`src/rtl/gps_pkg.sv`:
```
// Shared widths and carrier replica tables for the GPS tracking blocks.
// Table bit n holds the value for octant n.
package gps_pkg;

  localparam int unsigned NCO_W  = 30;
  localparam int unsigned CYC_W  = 20;
  localparam int unsigned FRAC_W = 10;

  // sign=1 means positive; mag=1 means amplitude 2, mag=0 means amplitude 1
  localparam logic [7:0] I_SIGN_LUT = 8'b1100_0011;
  localparam logic [7:0] I_MAG_LUT  = 8'b1001_1001;
  localparam logic [7:0] Q_SIGN_LUT = 8'b0000_1111;
  localparam logic [7:0] Q_MAG_LUT  = 8'b0110_0110;

endpackage

```
`src/rtl/carrier_lut.sv`:
```
// Octant to I/Q sign/magnitude lookup for the carrier replica.
module carrier_lut
  import gps_pkg::*;
(
  input  logic [2:0] octant,
  output logic       i_sign,
  output logic       i_mag,
  output logic       q_sign,
  output logic       q_mag
);

  always_comb begin
    i_sign = I_SIGN_LUT[octant];
    i_mag  = I_MAG_LUT[octant];
    q_sign = Q_SIGN_LUT[octant];
    q_mag  = Q_MAG_LUT[octant];
  end

endmodule

```
`src/rtl/carrier_nco.sv`:
```
// Carrier NCO: phase accumulator with tic-aligned frequency updates and
// whole-cycle / fractional-phase measurement latched on each tic.
module carrier_nco
  import gps_pkg::*;
(
  input  logic              clk,
  input  logic              rst,
  input  logic              sample_en,
  input  logic [NCO_W-1:0]  freq_word,
  input  logic              freq_wr,
  input  logic              tic,
  output logic              i_sign,
  output logic              i_mag,
  output logic              q_sign,
  output logic              q_mag,
  output logic [CYC_W-1:0]  cycle_count,
  output logic [FRAC_W-1:0] phase_frac,
  output logic              meas_valid
);

  localparam logic [CYC_W-1:0] CycOne = CYC_W'(1);

  logic [NCO_W-1:0]  acc_q, acc_d;
  logic [NCO_W-1:0]  active_incr_q, active_incr_d;
  logic [NCO_W-1:0]  pending_incr_q, pending_incr_d;
  logic [CYC_W-1:0]  cyc_cnt_q, cyc_cnt_d;
  logic [CYC_W-1:0]  cycle_count_q, cycle_count_d;
  logic [FRAC_W-1:0] phase_frac_q, phase_frac_d;
  logic              meas_valid_q;
  logic [NCO_W:0]    sum;
  logic              wrap;

  always_comb begin
    sum            = {1'b0, acc_q} + {1'b0, active_incr_q};
    wrap           = sample_en & sum[NCO_W];
    acc_d          = sample_en ? sum[NCO_W-1:0] : acc_q;
    pending_incr_d = freq_wr ? freq_word : pending_incr_q;
    active_incr_d  = active_incr_q;
    cyc_cnt_d      = wrap ? cyc_cnt_q + CycOne : cyc_cnt_q;
    cycle_count_d  = cycle_count_q;
    phase_frac_d   = phase_frac_q;
    if (tic) begin
      // A write in the tic cycle bypasses the pending register
      active_incr_d = freq_wr ? freq_word : pending_incr_q;
      cycle_count_d = cyc_cnt_q;
      phase_frac_d  = acc_q[NCO_W-1 -: FRAC_W];
      // The wrap in the tic cycle belongs to the new interval
      cyc_cnt_d     = wrap ? CycOne : '0;
    end
  end

  always_ff @(posedge clk) begin
    if (rst) begin
      acc_q          <= '0;
      active_incr_q  <= '0;
      pending_incr_q <= '0;
      cyc_cnt_q      <= '0;
      cycle_count_q  <= '0;
      phase_frac_q   <= '0;
      meas_valid_q   <= 1'b0;
    end else begin
      acc_q          <= acc_d;
      active_incr_q  <= active_incr_d;
      pending_incr_q <= pending_incr_d;
      cyc_cnt_q      <= cyc_cnt_d;
      cycle_count_q  <= cycle_count_d;
      phase_frac_q   <= phase_frac_d;
      meas_valid_q   <= tic;
    end
  end

  assign cycle_count = cycle_count_q;
  assign phase_frac  = phase_frac_q;
  assign meas_valid  = meas_valid_q;

  carrier_lut u_lut (
    .octant (acc_q[NCO_W-1 -: 3]),
    .i_sign (i_sign),
    .i_mag  (i_mag),
    .q_sign (q_sign),
    .q_mag  (q_mag)
  );

endmodule
```
`config.mk`:
```
export PLATFORM = asap7
export DESIGN_NAME = carrier_nco
export DESIGN_NICKNAME = d
export VERILOG_FILES = /design/src/rtl/gps_pkg.sv /design/src/rtl/carrier_lut.sv /design/src/rtl/carrier_nco.sv
export SDC_FILE = /design/constraint.sdc
export NUM_CORES = 1
export LEC_CHECK = 0
export BUFFER_PORTS_ARGS = -buffer_cell BUFx2_ASAP7_75t_R
export CORE_UTILIZATION = 45
export CORNER = WC
export DETAILED_ROUTE_END_ITERATION = 7
export SYNTH_ARGS = -nofsm -noshare
export SYNTH_HDL_FRONTEND = slang
export SYNTH_SLANG_ARGS = --single-unit
```
`constraint.sdc`:
```
# times in ps, capacitances in fF
create_clock -name clk -period 778 [get_ports clk]
set_input_delay 155.6 -clock clk [delete_from_list [all_inputs] [get_ports clk]]
set_output_delay 155.6 -clock clk [all_outputs]
set_load 0.5 [all_outputs]
```
-- Word level (Yosys, flattened, before mapping)
Memory sizes are Yosys's and may differ from the RTL's. A register that Yosys moved wholly into a read port is not among the register bits.
Index checks and enable logic that the tools add are counted.
- flip-flop bits (word level): 141
- latch bits: 0
- memory bits (writable): 0
- memory bits (read-only): 32
- input bits: 35
- output and inout bits: 35
- word-level logic and storage cells: 32
- memories: 4
- memories (name ; words ; width ; read ports ; clocked after Yosys merged registers in ; write ports ; RTL line ; text):
    (no name shown) ; 8 ; 1 ; 1 ; 1 ; 0 ; carrier_lut.sv:14 ; i_mag = I_MAG_LUT[octant];
    (no name shown) ; 8 ; 1 ; 1 ; 1 ; 0 ; carrier_lut.sv:16 ; q_mag = Q_MAG_LUT[octant];
    (no name shown) ; 8 ; 1 ; 1 ; 1 ; 0 ; carrier_lut.sv:13 ; i_sign = I_SIGN_LUT[octant];
    (no name shown) ; 8 ; 1 ; 1 ; 1 ; 0 ; carrier_lut.sv:15 ; q_sign = Q_SIGN_LUT[octant];
- add/sub/neg operators: 2
- multipliers: 0
- divide/modulo/power cells: 0
- order comparisons: 1
- equality and inequality tests: 0
- shifts and indexed selects: 0
- muxes and demuxes: 16
- bitwise gates (word level): 1
- reduce and logical (&&, ||, !) cells: 1
- operators with widths (cell ; count):
    $mux 20 ; 2
    $add 30x30->31 ; 1
    $mux 30 ; 1
    $mux 3 ; 8
    $add 20x1->20 const B ; 1
    $mux 1 ; 5
    $lt 3x4->1 const B ; 1
    $reduce_bool 2->1 ; 1
    $and 1x1->1 ; 1

-- Depth between registers and ports, before layout
- word-level depth: 4
- gate-level depth with buffers: 13
- gate-level depth less buffers: 12

-- By module
From an unflattened synthesis, not the netlist that was laid out.
- cells, all modules: 1059
- area total of the unflattened synthesis: 129.762 um2
- modules (own cells, without submodules) (module ; instances ; cells an instance ; area each (um2) ; sequential area each (um2)):
    carrier_nco ; 1 ; 1055 ; 129.193 ; 41.116
    carrier_lut ; 1 ; 4 ; 0.569 ; 0.000

-- Worst setup path before layout
OpenSTA, ideal clock, no wires.
- path type: flip-flop to flip-flop
- start: register active_incr_q[0]
- end: register q_mag (netlist name)
- library setup time: 28.4 ps
- arrival: 663.6 ps
- required time: 749.6 ps
- path slack: 86.0 ps
- stages on the path, launching flop included: 14
- path buffers: 1
- clock period less this slack: 692.0 ps
- cell sequence: DFFHQNx1 NOR2x1 FAx1 MAJx2 MAJx2 NOR3x1 OA211x2 OA211x2 OA211x2 OR4x1 AND4x1 AO21x1 BUFx2 XOR2x2
- RTL lines (what ; RTL line ; text):
    from (decl) ; carrier_nco.sv:24 ; logic [NCO_W-1:0] active_incr_q, active_incr_d;
    from (signal assigned) ; carrier_nco.sv:63 ; active_incr_q <= active_incr_d;

==> results by group <==
Outcome
  – Result of the run: complete, no violations

Worst setup path
  – Required @ worst endpoint: 882 ps
  – Arrival @ worst endpoint: 810 ps
  – Reg-to-reg slack, setup: 72 ps
  – Path type of the worst setup path: reg -> reg
  – Largest fanout of any net on the critical path: 4
  – Capturing element type of the critical path: register
  – Kind of launch point of the worst setup path: register

Synthesis
  – Post-synthesis simple-gate area fraction: 0.225
  – Xor and xnor fraction of the mapped netlist area: 0.0870
  – Sequential-to-total area share from yosys stat: 0.341
  – Dominant synthesized flop cell: DFFHQNx1_ASAP7_75t_R
  – Number of distinct library cells after synthesis: 37
  – Dominant combinational cell family by area after synthesis: simple AND/OR/NAND/NOR gates
  – Gate count after technology mapping: 988
  – Number of warnings issued by yosys: 1
  – Synthesized area divided by synthesized cell count: 0.125 um^2
  – Post-synthesis compound-gate area fraction: 0.203
  – Number of register bits inferred by synthesis: 145
  – Area share of fa/ha/maj cells after synthesis: 0.0377
  – Async set-or-reset flop fraction in the synthesized netlist: 0
  – Mapped cell area: 124 um^2
  – Post-synthesis net count: 1,024

Placement
  – Post-detailed-placement half-perimeter wirelength: 1450 um
  – Routability Congestion: 0.560
  – Placement Cell Area: 125 um^2
  – Buffers added on ports: 69

CTS
  – Cell at the root of the clock tree: BUFx4_ASAP7_75t_R
  – H-tree depth: 4
  – TritonCTS buffer count: 17
  – Clk buf depth: 2
  – Hold_buf cts: 0
  – Clock transition at the registers of the reported paths: 27 ps
  – Number of buffers inserted by post-CTS setup repair: 0
  – CTS sink count: 145
  – CTS tree: done
  – PostCTS Resize Cnt: 0
  – Clk Latency, worst-skew pair: 127 ps

Route
  – Via/cell ratio: 6.85
  – Number of vias in the routed layout: 7,540
  – Length of the first detailed-routing pass in iterations: 3
  – Detailed-route wire length per cell: 1.83 um
  – Count of unresolved DRC violations after routing: 0
  – Starting DRC count in detailed routing: 186
  – Post-Route WL: 2010 um
  – Number of antenna-violating nets in the routed design: 0

Timing
  – Final cycle utilization of the critical path: 0.907
  – TNS Setup: 0 ps
  – Clock period minus worst slack: 706 ps
  – Max Clock Skew: 9.22 ps
  – Hold violation count in the final report: 0
  – F_max: 1.42 GHz
  – Normalized max-slew margin: 0.376
  – Setup Viol. Count Final: 0
  – Transition at the pin with the smallest max-transition slack: 200 ps
  – Unrepaired setup endpoints after global routing: false
  – Final max-slew violation count: 0
  – Fin Hold WS: 83.6 ps

GRT
  – M2 track utilization from global routing: 0.172
  – Wire length of the first global-routing pass: 3290 um
  – Grt peak-use layer: M2
  – Maximum number of pins on one net before global-route repair: 63
  – All-layer global routing usage: 0.0723
  – Global Route M3 Usage: 0.141
  – M4 Resource Use GR: 0.0194
  – Number of global-route vias before repair: 7,106
  – Total congestion overflow: 0

Layout
  – Commonest non-fill, non-tap cell in the layout: DFFHQNx1_ASAP7_75t_R
  – Most frequent cells in the layout: DFFHQNx1_ASAP7_75t_R (145), NAND2x1_ASAP7_75t_R (115), INVx1_ASAP7_75t_R (96)
  – Total of fill cells in the finished design: 1,417
  – Fraction of layout cells with a size suffix above 1: 0.458
  – Post-route standard cell area excluding fillers: 131 um^2
  – Post-layout net count: 1,001
  – Diodes inserted: 0
  – Final cell utilization of the core: 0.483
  – Area growth from synthesis to final layout: 6.04%

Min path
  – Path category of the worst min-delay check: in -> reg

Floorplanning
  – Floorplan die width: 18.6 um
  – Number of placement rows: 61
  – Initial cell density of the core: 0.455
  – Core region area: 272 um^2
  – Die Span Y: 18.6 um
  – Count of boundary I/O pins: 70
  – Die Outline Area: 346 um^2

Pwr
  – Lkg Pwr: 1610 nW
  – Power density over the cells: 3330 nW/um^2
  – Total power: 0.000438 W
  – VDD IR-drop max: 1500 uV

Run
  – Max Cap Viol: 0
## critical path, stage by stage, from the launching register on
cell and delay [ps]:
DFFHQNx1_ASAP7_75t_R 101, NOR2x1_ASAP7_75t_R 37, FAx1_ASAP7_75t_R 53, MAJx2_ASAP7_75t_R 50
MAJx2_ASAP7_75t_R 43, NOR3x1_ASAP7_75t_R 29, OA211x2_ASAP7_75t_R 56, OA211x2_ASAP7_75t_R 52
OA211x2_ASAP7_75t_R 56, OR4x1_ASAP7_75t_R 68, AND4x1_ASAP7_75t_R 33, AO21x1_ASAP7_75t_R 49
XOR2x2_ASAP7_75t_R 57
## kinds of logic after synthesis
logic type | after synthesis
simple gates | 306
buf+inv | 218
compound gates | 217
flops | 145
xor+xnor | 67
fa+ha+maj | 35
## layer usage
metal  wire length, um  share of wire  vias to the layer above
M3                 966           0.48                      223
M5                  57          0.028                        0
M4                  98          0.049                       58
M6                   0              0                        0
M1                   -              -                     3143
M7                   0              0                        -
M2                 888           0.44                     4116
## Yosys cell counts (3+ instances only)
cell | count | area [um^2]
OR3x1_ASAP7_75t_R | 10 | 0.875
INVx1_ASAP7_75t_R | 97 | 4.24
AO21x1_ASAP7_75t_R | 15 | 1.31
OR4x2_ASAP7_75t_R | 4 | 0.467
NAND3x1_ASAP7_75t_R | 6 | 0.962
OA211x2_ASAP7_75t_R | 70 | 8.16
OAI21x1_ASAP7_75t_R | 19 | 2.22
DFFHQNx1_ASAP7_75t_R | 145 | 42.3
BUFx2_ASAP7_75t_R | 119 | 8.68
AOI21x1_ASAP7_75t_R | 22 | 2.57
AND4x1_ASAP7_75t_R | 10 | 1.02
XOR2x2_ASAP7_75t_R | 29 | 4.65
AO31x2_ASAP7_75t_R | 3 | 0.700
OA21x2_ASAP7_75t_R | 74 | 7.55
XNOR2x2_ASAP7_75t_R | 36 | 5.77
AND3x1_ASAP7_75t_R | 34 | 2.97
MAJx2_ASAP7_75t_R | 34 | 4.46
AND2x2_ASAP7_75t_R | 43 | 3.76
AOI211x1_ASAP7_75t_R | 4 | 0.700
AO211x2_ASAP7_75t_R | 3 | 0.700
OR4x1_ASAP7_75t_R | 3 | 0.306
NOR2x1_ASAP7_75t_R | 42 | 3.67
OR2x2_ASAP7_75t_R | 31 | 2.71
NAND2x1_ASAP7_75t_R | 115 | 10.1
## through the flow
step	std cells	setup WS [ps]
2_1_floorplan	988	86.0
3_3_place_gp	1068	79.6
3_5_place_dp	1068	74.5
4_1_cts	1100	71.3
5_1_grt	1100	48.1
6_report	1100	72.4
## layout make-up
class	instances	area, um^2	area share
flip-flops and latches	145	42.3	0.322
repair buffers	79	5.90	0.0449
inverters	97	4.27	0.0325
clock inverters	14	3.27	0.0249
well taps	122	3.56	0.0271
clock buffers	18	3.57	0.0272
multi-input cells	625	68.5	0.522
## registers in the layout, indices dropped and copies added (netlist names)
| signal | flops |
|---|---|
| acc_q | 30 |
| active_incr_q | 30 |
| cyc_cnt_q | 20 |
| cycle_count | 20 |
| i_mag | 1 |
| i_sign | 1 |
| meas_valid | 1 |
| pending_incr_q | 30 |
| phase_frac | 10 |
| q_mag | 1 |
| q_sign | 1 |
## worst paths after layout
path                 start                 to  cells after the start
min reg2reg  cyc_cnt_q[11]      cyc_cnt_q[11]                      1
min           freq_word[5]  pending_incr_q[5]                      4
max               acc_q[0]              q_mag                     12
max reg2reg       acc_q[0]              q_mag                     12
## power by group
group          internal [W]  switching [W]
Combinational     0.0000368      0.0000327
Clock             0.0000862      0.0000842
Sequential         0.000186     0.00000994
Power figures use the tool's default switching activity.
